File: src/rtl/pc_stack.sv
// -----------------------------------------------------------------------------
// pc_stack
//   Program counter and hardware return stack for a PIC16C5x-style core.
//   The PC is the program-memory fetch address. It advances once per
//   instruction cycle, at the Q4 clock edge. GOTO, CALL, RETLW and writes to
//   PCL can replace that increment with a branch target. CALL pushes the
//   current PC onto a shallow return stack. RETLW pops the stack back into
//   the PC. Skips are not handled here: the instruction register turns the
//   fetched word into a NOP, and the PC advances as it normally would.
//
// Ports
//   clk             clock
//   rst             synchronous reset, active-high; takes priority over all
//                   other inputs in every phase
//   qPhase          sequencer phase: 0=Q1 1=Q2 2=Q3 3=Q4
//   goto/call/retlw/pclWrite
//                   decode of the executing instruction, sampled at Q4
//   instrK          9-bit literal field of the executing instruction
//   aluOut          ALU result, used as the new PCL value on a PCL write
//   pageSel         page-select bits (PA) from STATUS
//   programMemAddr  current PC, which is the fetch address
//   pcl             PC[7:0], read back as the PCL register
//   stackDepth      number of valid stack entries, saturating
//   stackOverflow   one-clock pulse after a push onto a full stack
//   stackUnderflow  one-clock pulse after a pop from an empty stack
// -----------------------------------------------------------------------------
module pc_stack #(
  parameter int                     PC_WIDTH     = 11,
  parameter int                     STACK_DEPTH  = 2,
  parameter logic [PC_WIDTH-1:0]    RESET_VECTOR = {PC_WIDTH{1'b1}},
  localparam int                    PAGE_W       = PC_WIDTH - 9,
  localparam int                    DEPTH_W      = $clog2(STACK_DEPTH + 1)
) (
  input  logic                clk,
  input  logic                rst,
  input  logic [1:0]          qPhase,
  input  logic                goto,
  input  logic                call,
  input  logic                retlw,
  input  logic                pclWrite,
  input  logic [8:0]          instrK,
  input  logic [7:0]          aluOut,
  input  logic [PAGE_W-1:0]   pageSel,
  output logic [PC_WIDTH-1:0] programMemAddr,
  output logic [7:0]          pcl,
  output logic [DEPTH_W-1:0]  stackDepth,
  output logic                stackOverflow,
  output logic                stackUnderflow
);

  localparam logic [1:0]         PHASE_Q4   = 2'd3;
  localparam logic [DEPTH_W-1:0] DEPTH_FULL = DEPTH_W'(STACK_DEPTH);

  // Registered state
  logic [PC_WIDTH-1:0] pc_q;
  logic [PC_WIDTH-1:0] stack_q [STACK_DEPTH];
  logic [DEPTH_W-1:0]  depth_q;
  logic                ovf_q;
  logic                unf_q;

  // Next-state values
  logic [PC_WIDTH-1:0] pc_d;
  logic [PC_WIDTH-1:0] stack_d [STACK_DEPTH];
  logic [DEPTH_W-1:0]  depth_d;
  logic                ovf_d;
  logic                unf_d;

  logic q4;
  logic full;
  logic empty;

  assign q4    = (qPhase == PHASE_Q4);
  assign full  = (depth_q == DEPTH_FULL);
  assign empty = (depth_q == '0);

  // Next-state logic. Updates happen only at Q4. The decode inputs are
  // expected to be one-hot. If more than one is high, the order of the
  // if/else chain below decides which one takes effect.
  always_comb begin
    // NOTE: every output of this block gets a hold/default value first, so no
    // path leaves a signal unassigned and no latch is inferred.
    pc_d    = pc_q;
    stack_d = stack_q;
    depth_d = depth_q;
    ovf_d   = 1'b0;
    unf_d   = 1'b0;

    if (q4) begin
      if (goto) begin
        pc_d = {pageSel, instrK};
      end else if (call) begin
        pc_d = {pageSel, 1'b0, instrK[7:0]};
        // Push. The PC already points past the CALL, so it is the return
        // address. When the stack is full, the deepest entry falls off the
        // bottom.
        for (int i = STACK_DEPTH - 1; i > 0; i--) begin
          stack_d[i] = stack_q[i-1];
        end
        stack_d[0] = pc_q;
        if (full) ovf_d   = 1'b1;
        else      depth_d = depth_q + DEPTH_W'(1);
      end else if (retlw) begin
        // Pop. The deepest entry keeps its value, so it is duplicated upward.
        // A pop from an empty stack still returns whatever is in stack[0].
        pc_d = stack_q[0];
        for (int i = 0; i < STACK_DEPTH - 1; i++) begin
          stack_d[i] = stack_q[i+1];
        end
        if (empty) unf_d   = 1'b1;
        else       depth_d = depth_q - DEPTH_W'(1);
      end else if (pclWrite) begin
        pc_d = {pageSel, 1'b0, aluOut};
      end else begin
        // The increment wraps modulo 2^PC_WIDTH, so RESET_VECTOR steps to 0.
        pc_d = pc_q + PC_WIDTH'(1);
      end
    end
  end

  // State register. The flags are reloaded on every clock, so each one is
  // high for exactly the clock that follows the Q4 edge that set it.
  always_ff @(posedge clk) begin
    // NOTE: sequential state uses non-blocking assignments only, so every
    // register samples its pre-edge value regardless of statement order.
    if (rst) begin
      pc_q    <= RESET_VECTOR;
      // NOTE: the return stack is small, and its power-up contents are
      // visible through an underflowing RETLW. For that reason it is
      // explicitly cleared on reset, unlike a RAM-style memory.
      for (int i = 0; i < STACK_DEPTH; i++) begin
        stack_q[i] <= '0;
      end
      depth_q <= '0;
      ovf_q   <= 1'b0;
      unf_q   <= 1'b0;
    end else begin
      pc_q    <= pc_d;
      stack_q <= stack_d;
      depth_q <= depth_d;
      ovf_q   <= ovf_d;
      unf_q   <= unf_d;
    end
  end

  assign programMemAddr = pc_q;
  assign pcl            = pc_q[7:0];
  assign stackDepth     = depth_q;
  assign stackOverflow  = ovf_q;
  assign stackUnderflow = unf_q;

endmodule

File: config.mk
export PLATFORM = ihp-sg13g2
export DESIGN_NAME = pc_stack
export DESIGN_NICKNAME = d
export VERILOG_FILES = /design/src/rtl/pc_stack.sv
export SDC_FILE = /design/constraint.sdc
export NUM_CORES = 1
export LEC_CHECK = 0
export ABC_AREA = 1
export ABC_CLOCK_PERIOD_IN_PS = 1800
export BUFFER_PORTS_ARGS = -buffer_cell sg13g2_buf_1
export CAP_MARGIN = 20
export CORE_MARGIN = 24
export CORE_UTILIZATION = 50
export CTS_CLUSTER_DIAMETER = 150
export DETAILED_ROUTE_END_ITERATION = 8
export HOLD_SLACK_MARGIN = 0.06
export PLACE_DENSITY = 0.73
export SYNTH_ARGS = -nofsm -noshare
export SYNTH_HDL_FRONTEND = slang
export SYNTH_SLANG_ARGS = --single-unit
File: constraint.sdc
create_clock -name clk -period 1.8 [get_ports clk]
set_clock_uncertainty 0.15 [all_clocks]
set_input_delay 0.36 -clock clk [delete_from_list [all_inputs] [get_ports clk]]
set_output_delay 0.36 -clock clk [all_outputs]
set_load 0.02 [all_outputs]
==> key figures, run 1 <==
Status
  – Status: complete, no violations

Floorplanning
  – Starting Density: 0.531
  – Tapcell count: 0
  – Cell Rows: 22
  – Die area: 18400 sq um
  – Core area: 7260 sq um
  – IO Pins: 50
  – Die width: 136 um
  – Chip Height: 136 um

Timing
  – Final hold slack: 141 ps
  – Setup violations, final: 0
  – Fin. Hold Viols: 0
  – Slew headroom: 0.910
  – Max Fclk: 609 MHz
  – Total Neg Setup Slack: 0 ps
  – Minimum clock period: 1640 ps
  – Max-fanout violation count: 0
  – RSZ-0062 raised after global routing: false
  – Setup WS post-layout: 158 ps
  – Max Transition Viols Final: 0
  – Worst Max-Slew Pin Slew: 227 ps
  – Tcrit/Tclk final: 0.912

GRT
  – Gr usage total: 0.0647
  – GR Util Metal3: 0.0943
  – Metal4 Track Usage GR: 0.00178
  – GR Layer Usage Metal2: 0.172
  – Vias in the first global route: 2103
  – Gr busiest metal: Metal2
  – GRT overflow: 0
  – Pin count of the biggest net entering global routing: 9
  – Initial antenna violation count: 0
  – First-pass GRT wire length: 13000 um

Pwr
  – P_leak: 178 nW
  – Pwr/cell area: 380 nW/um^2
  – Tot Pwr: 1.75 mW
  – Worst ir drop on vdd: 0.00295 V

Synth
  – Top cell type's share of synthesized area: 0.470
  – Synth cell types: 25
  – Main combinational cell family by area after synthesis: compound AO/OA/AOI/OAI gates
  – Top post-synthesis cells by area: dfrbpq_1, a21oi_1, o21ai_1
  – Post-synthesis compound-gate area fraction: 0.272
  – Synth Register Bits: 37
  – Synth Area per Inst: 14.1 sq um
  – Mux contribution to synthesized area: 0
  – Xor/xnor cell area share of the yosys netlist: 0.0151
  – Mapped Cells: 274
  – Simple-Gate Fraction of Synth Area: 0.143
  – Post-Syn Area: 3860 sq um
  – Yosys warns: 1
  – Top cell type by total area after synthesis: dfrbpq_1
  – Seq/Total Area, Yosys: 0.470

Clock tree
  – CTS buffer count: 9
  – Clock Tree Buf Depth: 2
  – PostCTS Resize Cnt: 0
  – Post-CTS Hold Buffers: 0
  – Clock Latency Late Sink: 220 ps
  – CTS tree: built
  – Clock Sinks: 37
  – H-tree lvl count: 3
  – Clock Pin Slew Worst Setup and Hold Paths: 40 ps
  – Post-CTS Setup Bufs: 0
  – CTS root buf: buf_4

Hold path
  – Worst hold path class: reg2reg
  – WHS Path Cells: 2

Detailed routing
  – Via count: 2078
  – DR WL/cell: 22.8 um
  – 1st-pass router iterations: 4
  – Number of DRC markers in iteration 0: 117
  – Routed WL: 8590 um
  – ANT nets after route: 0
  – # DRC: 0
  – Vias/cell: 5.51

Place
  – DP Worst Slack: 181 ps
  – # port buffers: 49
  – Post-DP HPWL: 6950 um
  – Cell Area, Placed: 4450 sq um
  – Placed cells: 365
  – Final weighted congestion in routability-driven placement: 0.485

Final layout
  – ANT cells: 0
  – # nets final: 403
  – Commonest non-fill, non-tap cell in the layout: buf_1
  – Final std cells w/o fill: 377
  – Final instance area: 4600 sq um
  – Synthesis-to-layout area growth: 19.3%
  – Share of layout cells above drive strength 1: 0.0424
  – Most frequent cells in the layout: buf_1, a21oi_1, o21ai_1, dfrbpq_1, tiehi
  – Final core occ: 0.633

Critical path
  – Top delay family on crit path: simple AND/OR/NAND/NOR gates
  – Critical Path RT: 1760 ps
  – CP cell instances: nand2_2, nor3_2, nand4_1, nor3_2, nand2_1, nand2_1, nand3_1, nand2_1, nand2_1, nand2_1, nand2_1, nand2_1
  – Critical path's largest stage delay: 250 ps
  – Critical Path Fanout Max: 7
  – Instance count on the critical path: 12
  – Crit start category: flip-flop
  – FF-to-FF path depth: 12
  – CP bufs+invs: 0
  – Reg2Reg Setup Slack: 160 ps
  – Critical Path AT: 1600 ps
  – CP endpoint kind: flip-flop
  – WS Path Type: reg2reg
  – Most frequent CP cell: nand2_1
  – Slowest CP cell: dfrbpq_1

Job
  – Maximum capacitance violations: 0
[final timing paths]
check,from,endpoint
worst min-delay path,stack_q[0],stack_q[0]
worst max-delay path,programMemAddr[1],programMemAddr[10]
worst max register to register,programMemAddr[1],programMemAddr[10]
worst min register to register,stack_q[0],stack_q[0]
[layout make-up]
cell class / instances / area (sq um)
clock buffer: 9 / 131
clock inverter: 3 / 16.3
fill: 417 / 2670
inverter: 28 / 154
multi-input combinational: 186 / 1660
sequential: 37 / 1810
tie: 37 / 269
timing repair buffer: 77 / 559
[worst reg2reg max path, stage delays in order, from the launching register on]
cell	delay, ps
dfrbpq_1	250
nand2_2	100
nor3_2	170
nand4_1	250
nor3_2	190
nand2_1	80
nand2_1	40
nand3_1	60
nand2_1	40
nand2_1	60
nand2_1	40
nand2_1	50
nand2_1	40
[state kept, by name, indices dropped and copies added (netlist names)]
signal	count
stackUnderflow	1
stack_q	22
stackDepth	2
programMemAddr	11
stackOverflow	1
[synthesized netlist by cell type]
cell           instances
nor2_1                19
a22oi_1                4
tiehi                  1
inv_1                 27
or2_2                  1
nor3_2                 2
buf_1                 17
o21ai_1               44
nor2_2                 1
and2_1                 2
nand4_1                1
inv_2                  1
nand2_2                2
xor2_1                 1
nor3_1                 1
buf_8                  3
nand2b_1               3
buf_4                  1
a21oi_1               67
dfrbpq_1              37
xnor2_1                3
nand2_1               27
nor4_1                 1
dlygate4sd2_1          1
nand3_1                7
[layer usage]
| metal | vias up | routed length, um |
|---|---|---|
| Metal3 | 62 | 3530 |
| Metal1 | 1114 | - |
| Metal5 | - | 0 |
| Metal2 | 902 | 4620 |
| Metal4 | 0 | 438 |
[cell families after synthesis]
group / count (synthesis)
AO/OA/AOI/OAI: 115
buffers and inverters: 50
flip-flops: 37
other: 1
XOR/XNOR: 4
AND/OR/NAND/NOR: 67
[where the power goes]
| part | internal [mW] | switching (mW) |
|---|---|---|
| sequential | 1.13 | 0.0237 |
| clock | 0.188 | 0.195 |
| combinational | 0.0697 | 0.138 |
| total | 1.39 | 0.356 |
No activity file was read; power rests on OpenSTA's default activity.
==> run 2, diff against run 1 <==
Settings changed: RECOVER_POWER from default to 25.
==> run 2 against run 1 <==
Sequential power about the same. Worst setup slack lost 4.3 ps. First-iteration DRC count down 6.8%. Largest power group unchanged. Sequential cell count stayed put. Die area did not move. Combinational power about the same. Non-clock buffer count is the same. Critical endpoint unchanged. Total power grew 0.19%. Routed wire length grew 0.29%.
==> key figures, run 2 (synthesis results as in run 1) <==
Status
  – Status: complete, no violations

Pwr
  – P_leak: 178 nW
  – Pwr/cell area: 381 nW/um^2
  – Worst ir drop on vdd: 0.00295 V

Timing
  – Worst Max-Slew Pin Slew: 228 ps
  – Total Neg Setup Slack: 0 ps
  – Minimum clock period: 1650 ps
  – Setup violations, final: 0
  – Tcrit/Tclk final: 0.915
  – Fin. Hold Viols: 0
  – Setup WS post-layout: 154 ps
  – RSZ-0062 raised after global routing: false
  – Slew headroom: 0.909
  – Max Transition Viols Final: 0
  – Max Fclk: 607 MHz
  – Max-fanout violation count: 0

Job
  – Maximum capacitance violations: 0

Clock tree
  – Post-CTS Setup Bufs: 0
  – Clock Sinks: 37
  – Post-CTS Hold Buffers: 0
  – CTS root buf: buf_4
  – PostCTS Resize Cnt: 0
  – H-tree lvl count: 3
  – Clock Tree Buf Depth: 2
  – Clock Latency Late Sink: 230 ps
  – CTS tree: built
  – Clock Pin Slew Worst Setup and Hold Paths: 40 ps
  – CTS buffer count: 9

Final layout
  – Number of flip-flops under the largest register name: 22
  – ANT cells: 0
  – Share of layout cells above drive strength 1: 0.0398
  – Area of the multi-input gates: 1650 sq um
  – Commonest non-fill, non-tap cell in the layout: buf_1
  – Biggest register: stack_q
  – # nets final: 403
  – Filler cells: 417
  – Synthesis-to-layout area growth: 19.2%
  – Final instance area: 4600 sq um
  – Reg area: 1810 sq um
  – Most frequent cells in the layout: buf_1, a21oi_1, o21ai_1, dfrbpq_1, tiehi

Critical path
  – WS Path Type: reg2reg
  – Crit start category: flip-flop
  – Critical Path Fanout Max: 7
  – Critical Path RT: 1770 ps
  – Critical Path AT: 1610 ps
  – CP endpoint kind: flip-flop

GRT
  – First-pass GRT wire length: 13000 um
  – GRT overflow: 0
  – Initial antenna violation count: 0
  – Gr usage total: 0.0647
  – Vias in the first global route: 2103
  – Pin count of the biggest net entering global routing: 9

Detailed routing
  – DR WL/cell: 22.8 um
  – Via count: 2068
  – Routed WL: 8610 um
  – 1st-pass router iterations: 4
  – Vias/cell: 5.49
  – Number of DRC markers in iteration 0: 109
  – ANT nets after route: 0
  – # DRC: 0

Place
  – Cell Area, Placed: 4450 sq um
  – Final weighted congestion in routability-driven placement: 0.485
  – # port buffers: 49
  – Post-DP HPWL: 6950 um
  – DP Worst Slack: 181 ps

Floorplanning
  – Die area: 18400 sq um
  – Die width: 136 um
  – Core area: 7260 sq um
  – Cell Rows: 22
  – IO Pins: 50
  – Tapcell count: 0
  – Chip Height: 136 um
  – Starting Density: 0.531

Hold path
  – Worst hold path class: reg2reg
-- run 2: cell count changes in the layout (fill, tap and decap cells not counted) --
cell,change
nand2_2,-1
nand2_1,+1
-- run 2: where the power goes --
part	internal [mW]	total, mW	switching [mW]
clock network	0.188	0.387	0.198
registers	1.13	1.16	0.0237
logic	0.0696	0.207	0.138
total	1.39	1.75	0.360
-- run 2: path summary, 6_finish.rpt --
check                         start                  to  slack [ps]  cells past startpoint
hold / removal           stack_q[0]          stack_q[0]         140                      2
hold reg to reg          stack_q[0]          stack_q[0]         140                      2
setup reg to reg  programMemAddr[1]  programMemAddr[10]         150                     12
setup / recovery  programMemAddr[1]  programMemAddr[10]         150                     12
-- run 2: routing by layer --
layer	wire length (um)	track usage	share of wire
Metal4	345	0.00178	0.040
Metal5	0	0	0
Metal3	3560	0.0943	0.41
Metal2	4700	0.172	0.55
-- run 2: stage by stage --
| step | utilization | hold slack [ps] | power [mW] | std cells |
|---|---|---|---|---|
| finish | 0.633 | 141 | 1.75 | 377 |
| global route | 0.633 | 143 | 1.82 | 377 |
| CTS | 0.633 | 145 | 1.76 | 377 |
| detailed placement | 0.613 | 133 | 1.38 | 365 |
| global placement | 0.613 | 128 | 1.37 | 365 |
| floorplan | - | 119 | 1.31 | 310 |
-- run 2: worst max-delay path, cell delays in order, from the launching register on --
cell and delay, ps:
dfrbpq_1 250, nand2_2 100, nor3_2 180, nand4_1 250
nor3_2 190, nand2_1 80, nand2_1 40, nand3_1 60
nand2_1 40, nand2_1 60, nand2_1 40, nand2_1 50
nand2_1 40
-- run 2: final cells by class --
| type | count | area share |
|---|---|---|
| clock buffers | 9 | 0.0284 |
| flip-flops and latches | 37 | 0.394 |
| clock inverters | 3 | 0.00355 |
| tie cells | 37 | 0.0584 |
| repair buffers | 77 | 0.122 |
| multi-input cells | 186 | 0.360 |
| inverters | 28 | 0.0336 |
==> run 3, diff against run 2 <==
Settings changed: ABC_AREA 1 to default, PLACE_DENSITY 0.73 to 0.77.
==> run 3 against run 2 <==
Non-clock buffer count decreased by 3. Sequential power is essentially flat. Via count up 2.9%. Die area up 4.8%. Worst setup slack better by 250 ps. Combinational power up 5%. Critical endpoint is now stack_q[21].
==> key figures, run 3 <==
Pwr
  – P_leak: 208 nW
  – Tot Pwr: 1.74 mW
  – Worst ir drop on vdd: 0.00345 V
  – Pwr/cell area: 360 nW/um^2

Synth
  – Count leader, synth: dfrbpq_1
  – Mapped Cells: 279
  – Top cell type by total area after synthesis: dfrbpq_1
  – Mux contribution to synthesized area: 0.0569
  – Yosys warns: 1
  – Top post-synthesis cells by area: dfrbpq_1, a21oi_1, o21ai_1
  – Synth Register Bits: 37
  – Post-synthesis compound-gate area fraction: 0.153
  – Simple-Gate Fraction of Synth Area: 0.265
  – Synth Area per Inst: 14.8 sq um
  – Main combinational cell family by area after synthesis: simple AND/OR/NAND/NOR gates
  – Synth Flop Type: dfrbpq_1
  – Synth cell types: 33
  – Seq/Total Area, Yosys: 0.438
  – Top cell type's share of synthesized area: 0.438
  – Xor/xnor cell area share of the yosys netlist: 0.0175
  – Top cells by count, synth: dfrbpq_1, a21oi_1, nor2_1
  – Post-Syn Area: 4140 sq um

Timing
  – RSZ-0062 raised after global routing: false
  – Slew headroom: 0.808
  – Max Transition Viols Final: 0
  – Total Neg Setup Slack: 0 ps
  – Setup WS post-layout: 401 ps
  – Tcrit/Tclk final: 0.777
  – Setup violations, final: 0
  – Max Fclk: 715 MHz
  – Minimum clock period: 1400 ps
  – Final hold slack: 178 ps
  – Fin. Hold Viols: 0
  – Worst Max-Slew Pin Slew: 483 ps
  – Max-fanout violation count: 0

Clock tree
  – CTS buffer count: 9
  – Post-CTS Hold Buffers: 0
  – Clock Latency Late Sink: 230 ps
  – H-tree lvl count: 3
  – CTS tree: built
  – Clock Tree Buf Depth: 2
  – Clock Pin Slew Worst Setup and Hold Paths: 40 ps
  – Clock Sinks: 37
  – CTS root buf: buf_4
  – PostCTS Resize Cnt: 0
  – Post-CTS Setup Bufs: 0

Place
  – DP Worst Slack: 260 ps
  – Final weighted congestion in routability-driven placement: 0.503
  – Post-DP HPWL: 7190 um
  – # port buffers: 49
  – Cell Area, Placed: 4710 sq um
  – Placed cells: 364

Final layout
  – Final core occ: 0.614
  – Commonest non-fill, non-tap cell in the layout: buf_1
  – Most frequent cells in the layout: buf_1, dfrbpq_1, tiehi, nor2_1, a21oi_1
  – Share of layout cells above drive strength 1: 0.0372
  – Final instance area: 4850 sq um
  – Number of flip-flops under the largest register name: 22
  – # nets final: 402
  – Biggest register: stack_q
  – Filler cells: 438
  – ANT cells: 0
  – Synthesis-to-layout area growth: 17.0%
  – Final std cells w/o fill: 376
  – Reg area: 1810 sq um
  – Area of the multi-input gates: 2030 sq um

Floorplanning
  – Chip Height: 139 um
  – Tapcell count: 0
  – Core area: 7890 sq um
  – Cell Rows: 23
  – Die width: 139 um
  – Starting Density: 0.525
  – IO Pins: 50
  – Die area: 19300 sq um

Detailed routing
  – 1st-pass router iterations: 4
  – Via count: 2128
  – DR WL/cell: 23.7 um
  – # DRC: 0
  – Number of DRC markers in iteration 0: 104
  – ANT nets after route: 0
  – Routed WL: 8900 um
  – Vias/cell: 5.66

GRT
  – Initial antenna violation count: 0
  – First-pass GRT wire length: 14100 um
  – Gr usage total: 0.0659
  – GRT overflow: 0
  – Pin count of the biggest net entering global routing: 9
  – Vias in the first global route: 2165

Hold path
  – WHS Path Cells: 2
  – Worst hold path class: reg2reg
  – Hold path start: stack_q[13]

Critical path
  – FF-to-FF End: programMemAddr[9]
  – Critical Path RT: 1760 ps
  – Worst Setup SP: call
  – Crit start category: input port
  – Critical Path Sink: stack_q[21]
  – Reg2Reg Setup Slack: 410 ps
  – Critical Path Fanout Max: 8
  – FF-to-FF path depth: 5
  – Critical Path AT: 1360 ps
  – R2R Path Start: programMemAddr[1]
  – WS Path Type: in2reg
  – CP endpoint kind: flip-flop

Status
  – Status: complete, no violations

Job
  – Maximum capacitance violations: 0
run 3: logic make-up after synthesis:
family                 Yosys count
flip-flops                      37
AO/OA/AOI/OAI                   66
AND/OR/NAND/NOR                123
other                            1
buffers and inverters           34
multiplexers                    13
XOR/XNOR                         5
run 3: cell type report:
cell class,instances,area share
timing repair buffer,74,0.111
tie,37,0.0554
clock inverter,3,0.00337
sequential,37,0.374
inverter,9,0.0105
multi-input combinational,207,0.419
clock buffer,9,0.0270
run 3: worst min-delay path by stage:
stage and endpoint:
2_1_floorplan stack_q[1], 3_3_place_gp stack_q[0], 3_5_place_dp stack_q[2], 4_1_cts stack_q[2], 5_1_grt programMemAddr[0], 6_report stack_q[2]
run 3: worst max-delay path, stage by stage:
cell and delay (ps):
buf_1 120, nor2_1 60, nor3_1 380, buf_1 250, nand2_1 80, o21ai_1 50, nor2_1 50
run 3: per-layer routing:
layer / vias to the layer above / GRT usage / share of wire / routed length, um
Metal5: - / 0 / 0 / 0
Metal4: 0 / 0 / 0.040 / 359
Metal3: 53 / 0.0975 / 0.41 / 3690
Metal2: 939 / 0.175 / 0.54 / 4850
Metal1: 1136 / - / - / -
run 3: where the power goes:
group,internal [mW],switching (mW)
combinational,0.0864,0.131
clock,0.188,0.195
sequential,1.12,0.0226
